`src/rtl/e_pkg.sv`:
```
// Shared types and helpers for the elevator call scheduler.
// Floor vectors are widened to vec_t so the mask helpers work for any car height.
package e_pkg;

    localparam int NFLR_DEF = 4;
    localparam int VW       = 32;

    typedef logic [VW-1:0] vec_t;

    typedef enum logic [1:0] {
        S_IDLE   = 2'd0,
        S_DECIDE = 2'd1,
        S_TRAVEL = 2'd2,
        S_STOP   = 2'd3
    } state_t;

    function automatic logic onehot_ok(input vec_t v);
        return $onehot(v);
    endfunction

    // Bits strictly below the single set bit of cur.
    function automatic vec_t below_mask(input vec_t cur);
        return cur - vec_t'(1);
    endfunction

    // Bits strictly above the single set bit of cur.
    function automatic vec_t above_mask(input vec_t cur);
        return ~(cur | (cur - vec_t'(1)));
    endfunction

endpackage

```
`src/rtl/e_req_latch.sv`:
```
// Pending-call register: presses set bits, a served floor clears its bit.
// A clear on the same edge as a press at that floor wins.
module e_req_latch #(
    parameter int NFLR = 4
) (
    input  logic            clk,
    input  logic            rst_n,
    input  logic [NFLR-1:0] set_vec,
    input  logic [NFLR-1:0] clr_vec,
    output logic [NFLR-1:0] pending
);

    always_ff @(posedge clk) begin
        if (!rst_n) begin
            pending <= '0;
        end else begin
            pending <= (pending | set_vec) & ~clr_vec;
        end
    end

endmodule

```
`src/rtl/e_call_scheduler.sv`:
```
// SCAN request scheduler: latches calls, picks direction, drives the car
// state machine with move/stop requests and clears calls once served.
module e_call_scheduler
    import e_pkg::*;
#(
    parameter int NFLR = NFLR_DEF,
    parameter int TMO  = 64
) (
    input  logic            clk,
    input  logic            rst_n,
    input  logic [NFLR-1:0] bts,
    input  logic [NFLR-1:0] curFlr,
    input  logic            arrived,
    input  logic            car_done,
    output logic            move_req,
    output logic            dir_up,
    output logic            stop_req,
    output logic [NFLR-1:0] pending,
    output logic            err
);

    localparam int CW = $clog2(TMO);

    state_t          state;
    state_t          state_nx;
    logic            dir_q;
    logic            dir_nx;
    logic            err_q;
    logic            err_nx;
    logic [CW-1:0]   tmo_cnt;
    vec_t            cur_v;
    vec_t            pend_v;
    vec_t            abv_v;
    vec_t            blw_v;
    logic            valid;
    logic            above;
    logic            below;
    logic            here;
    logic            ahead;
    logic            enter_stop;
    logic [NFLR-1:0] clr_vec;

    always_comb begin
        cur_v              = '0;
        cur_v[NFLR-1:0]    = curFlr;
        pend_v             = '0;
        pend_v[NFLR-1:0]   = pending;
        abv_v              = above_mask(cur_v) & pend_v;
        blw_v              = below_mask(cur_v) & pend_v;
    end

    assign valid = onehot_ok(cur_v);
    assign above = |abv_v;
    assign below = |blw_v;
    assign here  = |(pending & curFlr);
    assign ahead = dir_q ? above : below;

    always_comb begin
        state_nx = state;
        dir_nx   = dir_q;
        err_nx   = err_q;
        if (!valid) begin
            state_nx = S_IDLE;
            err_nx   = 1'b1;
        end else begin
            unique case (state)
                S_IDLE: begin
                    if (here) begin
                        state_nx = S_STOP;
                    end else if (above || below) begin
                        state_nx = S_DECIDE;
                    end
                end
                S_DECIDE: begin
                    // Keep heading while calls lie ahead, otherwise reverse.
                    dir_nx   = (dir_q & above) | (~below & above) | (dir_q & ~below);
                    state_nx = S_TRAVEL;
                end
                S_TRAVEL: begin
                    if (arrived) begin
                        if (here) begin
                            state_nx = S_STOP;
                        end else if (!ahead) begin
                            state_nx = S_DECIDE;
                        end
                    end
                end
                S_STOP: begin
                    if (tmo_cnt == CW'(TMO - 1)) begin
                        err_nx   = 1'b1;
                        state_nx = S_IDLE;
                    end else if (car_done && (tmo_cnt != '0)) begin
                        state_nx = S_IDLE;
                    end
                end
                default: state_nx = S_IDLE;
            endcase
        end
    end

    assign enter_stop = (state_nx == S_STOP) && (state != S_STOP);
    assign clr_vec    = enter_stop ? curFlr : '0;

    always_ff @(posedge clk) begin
        if (!rst_n) begin
            state   <= S_IDLE;
            dir_q   <= 1'b1;
            err_q   <= 1'b0;
            tmo_cnt <= '0;
        end else begin
            state <= state_nx;
            dir_q <= dir_nx;
            err_q <= err_nx;
            if ((state == S_STOP) && (state_nx == S_STOP)) begin
                tmo_cnt <= tmo_cnt + CW'(1);
            end else begin
                tmo_cnt <= '0;
            end
        end
    end

    e_req_latch #(
        .NFLR(NFLR)
    ) u_req_latch (
        .clk(clk),
        .rst_n(rst_n),
        .set_vec(bts),
        .clr_vec(clr_vec),
        .pending(pending)
    );

    assign move_req = (state == S_TRAVEL);
    assign stop_req = (state == S_STOP) && (tmo_cnt == '0);
    assign dir_up   = dir_q;
    assign err      = err_q;

endmodule

```
`config.mk`:
```
export PLATFORM = asap7
export DESIGN_NAME = e_call_scheduler
export DESIGN_NICKNAME = d
export VERILOG_FILES = /design/src/rtl/e_pkg.sv /design/src/rtl/e_req_latch.sv /design/src/rtl/e_call_scheduler.sv
export SDC_FILE = /design/constraint.sdc
export NUM_CORES = 1
export LEC_CHECK = 0
export ABC_CLOCK_PERIOD_IN_PS = 415
export BUFFER_PORTS_ARGS = -buffer_cell BUFx2_ASAP7_75t_R
export CORE_MARGIN = 2.5
export CORE_UTILIZATION = 45
export CORNER = BC
export CTS_CLUSTER_DIAMETER = 25
export CTS_CLUSTER_SIZE = 25
export DETAILED_ROUTE_END_ITERATION = 8
export GPL_TIMING_DRIVEN = 0
export PLACE_DENSITY = 0.68
export SKIP_LAST_GASP = 1
export SYNTH_ARGS = -nofsm -noshare
export SYNTH_HDL_FRONTEND = slang
export SYNTH_SLANG_ARGS = --single-unit
```
`constraint.sdc`:
```
# times in ps, capacitances in fF
create_clock -name clk -period 415 [get_ports clk]
set_input_delay 20.75 -clock clk [delete_from_list [all_inputs] [get_ports clk]]
set_output_delay 20.75 -clock clk [all_outputs]
set_load 5 [all_outputs]
```
# Word level (Yosys, flattened, before mapping)
# Cells that the tools add are included.
# word_totals
elab_cells	61
input_bits	12
register_bits	14
# classes
n_reduce_logical	14
n_mux	14
n_bitwise	14
addsub	5
eq_ne	9
# op_table
cell	count
AND 32 x 4 -> 32 bit	2
OR reduction 32 bit	2
NOT 32 bit	1
bitwise OR 4 x 32 -> 32 bit	1
two-way mux 2 bit	8
AND 4 bit	2
one-hot mux 2 bit (4 select lines)	1
adder 6 x 1 -> 6 bit (second input constant)	1
equality test 2 bit (second input constant)	3
equality test 6 bit (second input constant)	1
zero test 6 bit	1
AND reduction 2 bit	3
nonzero test 6 bit	1
subtractor 4 x 1 -> 5 bit (second input constant)	1
adder 1 x 1 -> 2 bit	2
logical AND 1 bit	4
two-way mux 1 bit	4
two-way mux 4 bit	1
inequality test 2 x 1 -> 1 bit (second input constant)	2
NOT 4 bit	1
bitwise OR 4 bit	1
OR reduction 4 bit	1
adder 2 x 2 -> 3 bit	1
AND 1 bit	3
other kinds (7)	8

# Longest topological paths before layout
# Gate-level depths: netlist of run 1.
# logic_depth
word_depth	16
mapped_depth	9
mapped_depth_nobuf	7

# Modules after synthesis
# From an unflattened synthesis of run 1, not the netlist that was laid out.
# unflattened
hier_cells	116
area_unflattened_um2	14.055
# by_module_without_submodules
module	cells_per_inst	seq_area_each_um2	area_each_um2	n_inst
e_call_scheduler	100	2.916	11.956	1
e_req_latch	16	1.166	2.100	1

# Worst setup path before layout of run 1
# No wires, ideal clock.
# synth_timing
path_kind	register to register
startpoint	register u_req_latch.pending[3]
endpoint	register u_req_latch.pending[0]
setup_time_ps	14.9
arrival_ps	191.6
stages_incl_launch_ff	8
n_path_buf	0
required_ps	400.1
setup_slack_ps	208.4
period_less_slack_ps	206.6
path_cell_list	DFFHQNx1 -> INVx1 -> AO22x1 -> OR2x2 -> OR4x1 -> OA21x2 -> OA211x2 -> AOI21x1
# synth_between
elab_chain_cells	13
# synth_rtl
element	line_no	source
from (decl)	e_req_latch.sv:10	output logic [NFLR-1:0] pending
from (signal assigned)	e_req_latch.sv:17	pending <= (pending | set_vec) & ~clr_vec;
AND 32 x 4 -> 32 bit, on equally long branches	e_call_scheduler.sv:49, e_call_scheduler.sv:48	
OR reduction 32 bit, on equally long branches	e_call_scheduler.sv:54, e_call_scheduler.sv:53	
two-way mux 1 bit	e_call_scheduler.sv:56	assign ahead = dir_q ? above : below;
two-way mux 2 bit	e_call_scheduler.sv:83	end else if (!ahead) begin
two-way mux 2 bit	e_call_scheduler.sv:81	if (here) begin
two-way mux 2 bit	e_call_scheduler.sv:80	if (arrived) begin
one-hot mux 2 bit (4 select lines) *	e_call_scheduler.sv:66	unique case (state)
two-way mux 2 bit *	e_call_scheduler.sv:62	if (!valid) begin
equality test 2 bit *	e_call_scheduler.sv:101	assign enter_stop = (state_nx == S_STOP) && (state != S_STOP);
logical AND 1 bit *	e_call_scheduler.sv:101	
two-way mux 4 bit *	e_call_scheduler.sv:102	assign clr_vec = enter_stop ? curFlr : '0;
NOT 4 bit *	e_req_latch.sv:17	
AND 4 bit *	e_req_latch.sv:17	
# Every way passes the cells marked *; elsewhere a longest branch is shown, timed or not.
# A chain may end at the register's enable or synchronous reset.

# Final worst setup path of run 1
# layout_timing
startpoint	register tmo_cnt[0]
endpoint	register u_req_latch.pending[1]
# layout_between
elab_chain_cells	11
# layout_rtl
element	line_no	source
from (decl)	e_call_scheduler.sv:30	logic [CW-1:0] tmo_cnt;
from (signal assigned)	e_call_scheduler.sv:115	tmo_cnt <= tmo_cnt + CW'(1);
nonzero test 6 bit	e_call_scheduler.sv:92	end else if (car_done && (tmo_cnt != '0)) begin
logical AND 1 bit	e_call_scheduler.sv:92	
two-way mux 2 bit	e_call_scheduler.sv:92	
two-way mux 2 bit *	e_call_scheduler.sv:89	if (tmo_cnt == CW'(TMO - 1)) begin
one-hot mux 2 bit (4 select lines) *	e_call_scheduler.sv:66	
two-way mux 2 bit *	e_call_scheduler.sv:62	
equality test 2 bit *	e_call_scheduler.sv:101	
logical AND 1 bit *	e_call_scheduler.sv:101	
two-way mux 4 bit *	e_call_scheduler.sv:102	
NOT 4 bit *	e_req_latch.sv:17	
AND 4 bit *	e_req_latch.sv:17	
# Marked as above.

==> results of run 1 <==
## layout make-up
cell class	instances	area (sq um)	share of cell area, %
plain buffers	6	0.6707	4.089
multi-input cells	80	8.646	52.71
inverters	13	0.5832	3.556
well taps	38	1.108	6.756
clock buffers	3	0.2187	1.333
flip-flops and latches	14	4.082	24.89
repair buffers	15	1.094	6.667
## power by group through the flow
stage                     clock network, uW  registers, uW  logic [uW]
after detailed placement                  0           57.1        42.0
final                                  26.1           55.2        42.0
after global routing                   28.5           55.3        43.8
after CTS                              26.5           55.3        42.2
after global placement                    0           57.1        41.9
after floorplan                           0           56.9        35.0
## logic make-up (layout without fill, tap and decap cells)
logic type,after synthesis,after routing
compound gates,39,39
buf+inv,19,37
xor+xnor,5,5
flops,14,14
simple gates,36,36
## placed cells by master (no fill, tap or decap)
| cell | netlist | routed |
|---|---|---|
| BUFx3 | 1 | 1 |
| OA21x2 | 4 | 4 |
| OR4x1 | 3 | 3 |
| AO21x1 | 8 | 8 |
| INVx2 | 1 | 1 |
| AOI22x1 | 2 | 2 |
| XOR2x2 | 3 | 3 |
| AO221x1 | 2 | 2 |
| BUFx6f | 3 | 3 |
| AND3x4 | 1 | 1 |
| OA211x2 | 6 | 6 |
| AOI21x1 | 6 | 6 |
| OR2x2 | 4 | 4 |
| AND3x1 | 6 | 6 |
| OR3x1 | 3 | 3 |
| XNOR2x2 | 2 | 2 |
| OAI21x1 | 7 | 7 |
| DFFHQNx1 | 14 | 14 |
| AND5x1 | 1 | 1 |
| INVx1 | 12 | 12 |
| BUFx2 | 2 | 20 |
| NAND2x1 | 4 | 4 |
| OR3x2 | 1 | 1 |
| AO22x1 | 3 | 3 |
| OAI22x1 | 1 | 1 |
| AND2x2 | 8 | 8 |
| NOR2x1 | 2 | 2 |
| AND4x1 | 3 | 3 |
## per-layer routing
metal / vias to the layer above / GRT usage (%) / part of all wire, %
M7: - / 0 / 0
M6: 0 / 0 / 0
M5: 0 / 0.9489 / 5.1
M4: 10 / 2.311 / 11
M3: 43 / 5.007 / 41
M2: 559 / 6.635 / 41
M1: 437 / - / -
## path summary, 6_finish.rpt
path / startpoint / to / slack [ps] / depth (start not counted)
hold / removal: bts[3] / u_req_latch.pending[3] / 1 / 3
hold reg to reg: err / err / 47 / 2
setup reg to reg: tmo_cnt[0] / u_req_latch.pending[1] / 201 / 7
setup / recovery: tmo_cnt[0] / u_req_latch.pending[1] / 201 / 7
## cell usage after synthesis
library cell / count
OR3x1: 3
AND2x2: 8
OAI21x1: 7
OR2x2: 4
BUFx6f: 3
NAND2x1: 4
INVx1: 12
AO22x1: 3
OR3x2: 1
NOR2x1: 2
XNOR2x2: 2
OAI22x1: 1
AND5x1: 1
BUFx2: 2
AND3x4: 1
INVx2: 1
OR4x1: 3
AOI22x1: 2
OA21x2: 4
AND4x1: 3
XOR2x2: 3
BUFx3: 1
AO221x1: 2
AOI21x1: 6
DFFHQNx1: 14
AND3x1: 6
AO21x1: 8
OA211x2: 6
## per-stage QoR
stage,total power (uW),instance area [sq um],utilization (%),cells
5_1_grt,127.5,16.40,58.05,169
3_3_place_gp,98.97,16.18,57.28,166
2_1_floorplan,91.87,13.98,-,113
6_report,123.2,16.40,58.05,169
4_1_cts,124.0,16.40,58.05,169
3_5_place_dp,99.15,16.18,57.28,166
## state kept, by name, summed over array words and instances (netlist names)
signal and flops:
err 1, dir_up 1, state 2, u_req_latch.pending 4
tmo_cnt 6
## worst register-to-register path, delay by kind of cell, from the launching register on
family | cells | stage delay, ps
simple gates | 3 | 77
compound gates | 4 | 78
flops | 1 | 52
==> flow_summary.yaml, run 1 <==
power:
  leakage_uw: 0.009824
  switching_power_uw: 40.67
  vdd_drop_max_v: 0.002612
  power.switching_fraction_pct: 33.00
  power_density_nw_per_um2: 7514
  combPwrFrac_pct: 34.1
  cell_internal_pwr_uw: 82.57
  seq_power_share_pct: 44.8
  p_clk_share_pct: 21.1
drt:
  wl_per_cell_microns: 1.615
  vias: 1049
  wl_m3_microns: 113
  drc: 0
  m4_length_microns: 31
  m2_length_microns: 113
  viasPerCell: 6.207
  ant_nets: 0
  drt_wl_total_microns: 273
  first_pass_iters: 3
  dr.first_iter.drc_count: 17
worst_setup_path:
  cp_slowest_cell: "DFFHQNx1"
  critPathKind: "reg2reg"
  crit_fanout: 6
  crit_family: "simple AND/OR/NAND/NOR gates"
  start_kind: "flop"
  worstPathArrival_ps: 237
  crit_top_cell: "AO21x1"
  crit_chain: "OR4x1, OR2x2, AO21x1, AND2x2, AO21x1, OA211x2, AOI21x1"
  critPathMaxStageDelay_ps: 52
  required_ps: 439
  crit_path_end_kind: "flop"
  path_buf_inv: 0
sta:
  fin_crit_ps: 213.5
  fmax_mhz: 4684
  grt_setup_unrepaired: "no"
  drv_slew: 0
  hold_slack_ps: 1.340
  fin_ws_ps: 201.5
  final_hold_viol_count: 0
  finalSetupViolations: 0
  tightest_slew_ps: 39.43
  relSlewSlack_pct: 87.68
  fin_setup_tns_ps: 0
  fin_worst_skew_ps: 2.320
  min_period_over_period_pct: 51.45
global_routing:
  grt_pass1_vias: 961
  grt.overflow.total: 0
  grt_pass1_wl_microns: 441
  grtUsageTotal_pct: 3.020
  grt_max_degree: 10
die:
  die_h_microns: 10.57
  ios: 20
  die_area_sq_um: 111.8
  core_area_sq_um: 28.26
  die_w_microns: 10.57
  placement_rows: 19
  initial_core_util_pct: 49.48
clock_network:
  cts_made_buffers: 3
  clock_sinks: 14
  holdBufCountCts: 0
  cts.clk_slew.worst_paths_ps: 19
  clock_path_buffers: 2
  tritoncts: "built"
  cts_root_buf: "BUFx2"
  clkLatencyLatePin_ps: 31
  cts-htree-levels: 1
  cts_setup_buffers: 0
  cts_resized: 0
layout:
  n_fill_cell: 169
  nets: 145
  area_growth_pct: 17.31
  diodes: 0
  drive_gt1_share_pct: 41.22
yosys:
  yosysTopAreaCellShare_pct: 29.20
  yosysSeqAreaShare_pct: 29.20
  synth_comb_area_leader: "compound AO/OA/AOI/OAI gates"
  syn_inst: 113
  ys_ff_latch: 14
  ys_types: 28
  netlist_top_cells_area: "DFFHQNx1 29%, OAI21x1 5.8%, AND2x2 5.0%, AO21x1 5.0%, AOI21x1 5.0%"
  syn_area_sq_um: 13.98
  syn-num-nets: 125
  ys.warnings.count: 1
  synth_compound_area_share_pct: 31.80
  synth_top_cell_by_area: "DFFHQNx1"
  synthAdderAreaFrac_pct: 0
  synth_xor_area_share_pct: 5.735
  syn_avg_cell_area_sq_um: 0.1237
  yosys.area_share.simple_pct: 24.30
placed_design:
  hpwl_microns: 222.1
  pre_cts_ws_ps: 200.8
  portBuffers: 15
  place_congestion: 0.4740
run:
  maxCapViolCount: 0
outcome:
  run_status: "completed"
min_path:
  hp-class: "in2reg"
(Power assumes the default switching activity.)
==> run 2: changes to the inputs <==
--- a/config.mk
+++ b/config.mk
@@ -5,7 +5,7 @@
 export SDC_FILE = /design/constraint.sdc
 export NUM_CORES = 1
 export LEC_CHECK = 0
-export ABC_CLOCK_PERIOD_IN_PS = 415
+export ABC_CLOCK_PERIOD_IN_PS = 200
 export BUFFER_PORTS_ARGS = -buffer_cell BUFx2_ASAP7_75t_R
 export CORE_MARGIN = 2.5
 export CORE_UTILIZATION = 45
==> constraint.sdc (replaced) <==
# times in ps, capacitances in fF
create_clock -name clk -period 200 [get_ports clk]
set_input_delay 10 -clock clk [delete_from_list [all_inputs] [get_ports clk]]
set_output_delay 10 -clock clk [all_outputs]
set_load 5 [all_outputs]
==> run 2 against run 1 <==
Net effect:
- final cell count up 7.1%
- die area stayed put
- via count increased by 3.7%
==> flow_summary.yaml, run 2 (synthesis results as in run 1) <==
outcome:
  run_status: "completed"
layout:
  stdcell_area_sq_um: 17.44
  utilization_pct: 61.71
  final_cells: 181
  final_cell_mix: "26 x BUFx2, 13 x DFFHQNx1, 9 x INVx1"
  top_regs: "tmo_cnt x6, u_req_latch.pending x4, state x2"
  n_fill_cell: 173
  diodes: 0
  area_growth_pct: 24.72
  mostFrequentLayoutCell: "BUFx2"
  nets: 157
  regMostFlops: "tmo_cnt"
  drive_gt1_share_pct: 49.65
  largest_reg_flops: 6
worst_setup_path:
  path_buf_inv: 0
  cp-startpoint: "tmo_cnt[0]"
  cp_slowest_cell: "DFFHQNx2"
  cp.depth: 7
  reg2reg_depth: 7
  crit_fanout: 5
  crit_chain: "OR4x1, OR2x2, AO21x1, AND2x2, AO21x2, OA211x2, AOI21x1"
  start_kind: "flop"
  critPathKind: "reg2reg"
  worstPathArrival_ps: 221
  crit_path_end_kind: "flop"
  rr_endpoint: "u_req_latch.pending[1]"
  rr_startpoint: "tmo_cnt[0]"
  critPathMaxStageDelay_ps: 44
  crit_family: "compound AO/OA/AOI/OAI gates"
  critPathCapture: "u_req_latch.pending[1]"
  r2r_setup_slack_ps: 3
  required_ps: 224
clock_network:
  cts.clk_slew.worst_paths_ps: 18
  clock_path_buffers: 2
  clkLatencyLatePin_ps: 31
  cts_root_buf: "BUFx2"
  cts-htree-levels: 1
  clock_sinks: 14
  tritoncts: "built"
  cts_made_buffers: 3
die:
  die_w_microns: 10.57
  placement_rows: 19
  initial_core_util_pct: 49.48
  core_area_sq_um: 28.26
  die_area_sq_um: 111.8
  die_h_microns: 10.57
  ios: 20
power:
  power_density_nw_per_um2: 14840
  vdd_drop_max_v: 0.005748
  total_power_uw: 258.7
  leakage_uw: 0.01116
sta:
  min_period_over_period_pct: 98.48
  fin_worst_skew_ps: 2.143
  fin_crit_ps: 197.0
  finalSetupViolations: 0
  final_hold_viol_count: 0
  fmax_mhz: 5077
  drv_slew: 0
  relSlewSlack_pct: 88.59
  tightest_slew_ps: 36.50
global_routing:
  grt_pass1_wl_microns: 461
  grt_max_degree: 10
  grt.overflow.total: 0
  grt_pass1_vias: 1008
  grtUsageTotal_pct: 3.162
placed_design:
  place_congestion: 0.4736
  hpwl_microns: 221.7
  placed_cell_area_sq_um: 16.24
  portBuffers: 15
  placedCellCount: 166
drt:
  vias: 1088
  dr.first_iter.drc_count: 9
  wl_per_cell_microns: 1.564
  drt_wl_total_microns: 283
  first_pass_iters: 2
  viasPerCell: 6.011
  ant_nets: 0
  drc: 0
min_path:
  hp-class: "in2reg"
  hold_start: "curFlr[1]"
run:
  maxCapViolCount: 0
==> run 2: routing by layer <==
metal,wire (microns),vias to the layer above,share of wire (%),global-route usage (%)
M1,-,461,-,-
M7,0,-,0,0
M5,12,0,4.2,0.8759
M2,107,574,38,6.346
M6,0,0,0,0
M4,34,10,12,2.456
M3,129,43,46,5.823
==> run 2: stage by stage <==
step	setup TNS (ps)	setup slack, ps	hold slack [ps]
floorplan	-9.927	-2.482	12.80
global placement	-40.74	-10.44	26.10
detailed placement	-40.13	-10.24	26.45
CTS	0	4.357	1.163
global route	-0.2009	-0.2009	1.788
finish	0	3.039	2.023
==> run 2: area by class of cell <==
type	count	area [sq um]	area share [%]
well taps	38	1.108	6.355
plain buffers	6	0.6707	3.846
inverters	13	0.6269	3.595
multi-input cells	80	8.661	49.67
clock buffers	3	0.2187	1.254
flip-flops and latches	14	4.097	23.49
repair buffers	27	2.056	11.79
==> run 2: how the worst min path moves through the flow <==
| stage | slack [ps] | depth (start not counted) | to |
|---|---|---|---|
| after detailed placement | 26 | 3 | u_req_latch.pending[2] |
| after floorplan | 13 | 2 | u_req_latch.pending[3] |
| after global placement | 26 | 3 | u_req_latch.pending[1] |
| after CTS | 1 | 3 | err |
| final | 2 | 3 | err |
| after global routing | 2 | 3 | err |
==> run 2: what timing repair did <==
item / CTS / global route
setup buffers: 5 / 1
hold buffers: 6 / 0
pin swaps: 0 / 1
gates resized for setup: 1 / 0
endpoints found under the setup margin: 4 / 3
endpoints found under the hold margin: 5 / 0
==> run 2: worst reg2reg max path, stage delays in order, from the launching register on <==
cell and delay, ps:
DFFHQNx2 44, OR4x1 33, OR2x2 23, AO21x1 19, AND2x2 16, AO21x2 22
OA211x2 25, AOI21x1 8
==> run 2: power breakdown <==
| group | switching (uW) | total [uW] | internal, uW |
|---|---|---|---|
| registers | 4.33 | 115 | 111 |
| logic | 47.1 | 89.8 | 42.7 |
| clock network | 33.4 | 53.8 | 20.4 |
==> run 3: changes to the inputs <==
--- a/config.mk
+++ b/config.mk
@@ -6,7 +6,7 @@
 export NUM_CORES = 1
 export LEC_CHECK = 0
 export ABC_CLOCK_PERIOD_IN_PS = 200
-export BUFFER_PORTS_ARGS = -buffer_cell BUFx2_ASAP7_75t_R
+export BUFFER_PORTS_ARGS = -buffer_cell BUFx4_ASAP7_75t_R
 export CORE_MARGIN = 2.5
 export CORE_UTILIZATION = 45
 export CORNER = BC
@@ -14,7 +14,7 @@
 export CTS_CLUSTER_SIZE = 25
 export DETAILED_ROUTE_END_ITERATION = 8
 export GPL_TIMING_DRIVEN = 0
-export PLACE_DENSITY = 0.68
+export PLACE_DENSITY = 0.7
 export SKIP_LAST_GASP = 1
 export SYNTH_ARGS = -nofsm -noshare
 export SYNTH_HDL_FRONTEND = slang
==> run 3 against run 2 <==
Net effect:
- largest power group unchanged
- non-clock buffer count stayed put
- routed wire length is 1.4% higher
- combinational power is 4.8% higher
- global-route usage is 0.10 points lower
- hold slack worse by 0.89 ps
- register-to-register slack better by 3 ps
- via count is 0.46% higher
==> flow_summary.yaml, run 3 (synthesis results as in run 1) <==
outcome:
  run_status: "completed"
sta:
  drv_slew: 0
  fin_crit_ps: 194.4
  fin_setup_tns_ps: 0
  fin_worst_skew_ps: 2.376
  final_hold_viol_count: 0
  min_period_over_period_pct: 97.22
  tightest_slew_ps: 39.76
  relSlewSlack_pct: 87.57
  fin_ws_ps: 5.567
  fmax_mhz: 5143
  grt_setup_unrepaired: "no"
  finalSetupViolations: 0
  hold_slack_ps: 1.131
worst_setup_path:
  start_kind: "flop"
  crit_chain: "OR4x1, OR2x2, AO21x1, AND2x2, AO21x2, OA211x2, AOI21x1"
  critPathCapture: "u_req_latch.pending[1]"
  r2r_setup_slack_ps: 6
  rr_startpoint: "tmo_cnt[0]"
  cp_slowest_cell: "DFFHQNx2"
  crit_path_end_kind: "flop"
  required_ps: 224
  rr_endpoint: "u_req_latch.pending[1]"
  crit_fanout: 5
  worstPathArrival_ps: 218
  critPathKind: "reg2reg"
  reg2reg_depth: 7
  cp-startpoint: "tmo_cnt[0]"
  critPathMaxStageDelay_ps: 46
clock_network:
  tritoncts: "built"
  cts_made_buffers: 3
  clock_path_buffers: 2
  cts.clk_slew.worst_paths_ps: 20
  cts-htree-levels: 1
  clock_sinks: 14
  clkLatencyLatePin_ps: 32
  cts_root_buf: "BUFx2"
layout:
  final_cell_mix: "15 x BUFx4, 13 x DFFHQNx1, 10 x BUFx2"
  regMostFlops: "tmo_cnt"
  nets: 157
  largest_reg_flops: 6
  final_cells: 182
  mostFrequentLayoutCell: "BUFx4"
  stdcell_area_sq_um: 18.01
  drive_gt1_share_pct: 50.00
  top_regs: "tmo_cnt x6, u_req_latch.pending x4, state x2"
  diodes: 0
  area_growth_pct: 28.78
drt:
  wl_per_cell_microns: 1.577
  vias: 1093
  m2_length_microns: 113
  dr.first_iter.drc_count: 42
  wl_m3_microns: 134
  ant_nets: 0
  viasPerCell: 6.005
  drc: 0
  first_pass_iters: 3
  m4_length_microns: 19
  drt_wl_total_microns: 287
global_routing:
  grt_pass1_vias: 978
  grt_max_degree: 10
  grt_pass1_wl_microns: 448
  grtUsageTotal_pct: 3.062
  grt.overflow.total: 0
placed_design:
  placedCellCount: 166
  placed_cell_area_sq_um: 16.68
  pre_cts_ws_ps: -11.06
  portBuffers: 15
  hpwl_microns: 226.6
  place_congestion: 0.4622
power:
  vdd_drop_max_v: 0.007165
  leakage_uw: 0.01188
  power_density_nw_per_um2: 15460
die:
  die_h_microns: 10.57
  ios: 20
  placement_rows: 19
  core_area_sq_um: 28.26
  die_w_microns: 10.57
  die_area_sq_um: 111.8
  initial_core_util_pct: 49.48
run:
  maxCapViolCount: 0
min_path:
  hp-class: "in2reg"
[run 3: cell count changes in the layout (fill, tap and decap cells not counted)]
cell | previous run | this run
BUFx2 | 26 | 10
BUFx4f | 0 | 1
BUFx4 | 0 | 15
BUFx3 | 7 | 8
[run 3: worst min path at each step]
stage                             end  cells after the start  slack [ps]       from
6_report                          err                      3           1  curFlr[1]
5_1_grt                           err                      3         0.5  curFlr[1]
4_1_cts                           err                      3         0.5  curFlr[1]
3_5_place_dp                   dir_up                      2          31      rst_n
3_3_place_gp                   dir_up                      2          31      rst_n
2_1_floorplan  u_req_latch.pending[3]                      2          13     bts[3]
[run 3: worst max-delay path, delay by kind of cell, from the launching register on]
| family | cells | cell delay, ps |
|---|---|---|
| AOI/OAI and AO/OA | 4 | 73 |
| DFF | 1 | 46 |
| and+or+nand+nor | 3 | 66 |
[run 3: layer usage]
metal,up-vias,track usage [%],share of wire [%]
M5,0,1.423,7.0
M2,577,6.590,39
M4,17,1.445,6.6
M1,462,-,-
M3,37,5.524,47
M7,-,0,0
M6,0,0,0
[run 3: power breakdown]
group	leakage (uW)	internal (uW)	switching [uW]	total, uW
Sequential	0.00227	111	4.23	115
Clock	0.000217	32.3	37.2	69.5
Combinational	0.00939	46.8	47.3	94.1
Total	0.0119	190	88.7	278
[run 3: repair_timing]
item                       CTS  global route
setup endpoints to repair    4             4
setup buffers                3             4
hold buffers                 5             0
resized for setup            1             0
hold endpoints to repair     5             0
pin swaps                    1             2
[run 3: metrics by stage]
stage	utilization (%)	power (uW)
after floorplan	-	191.3
after global placement	59.03	211.0
after detailed placement	59.03	211.4
after CTS	62.49	279.7
after global routing	63.73	287.1
final	63.73	278.4
[run 3: final cells by class]
type                       count  area (sq um)
sequential                    14         4.097
inverter                      13        0.6269
multi-input combinational     80         8.661
fill                         158         10.25
timing repair buffer          27         2.508
buffer                         6        0.6707
clock buffer                   4        0.3353
tap                           38         1.108
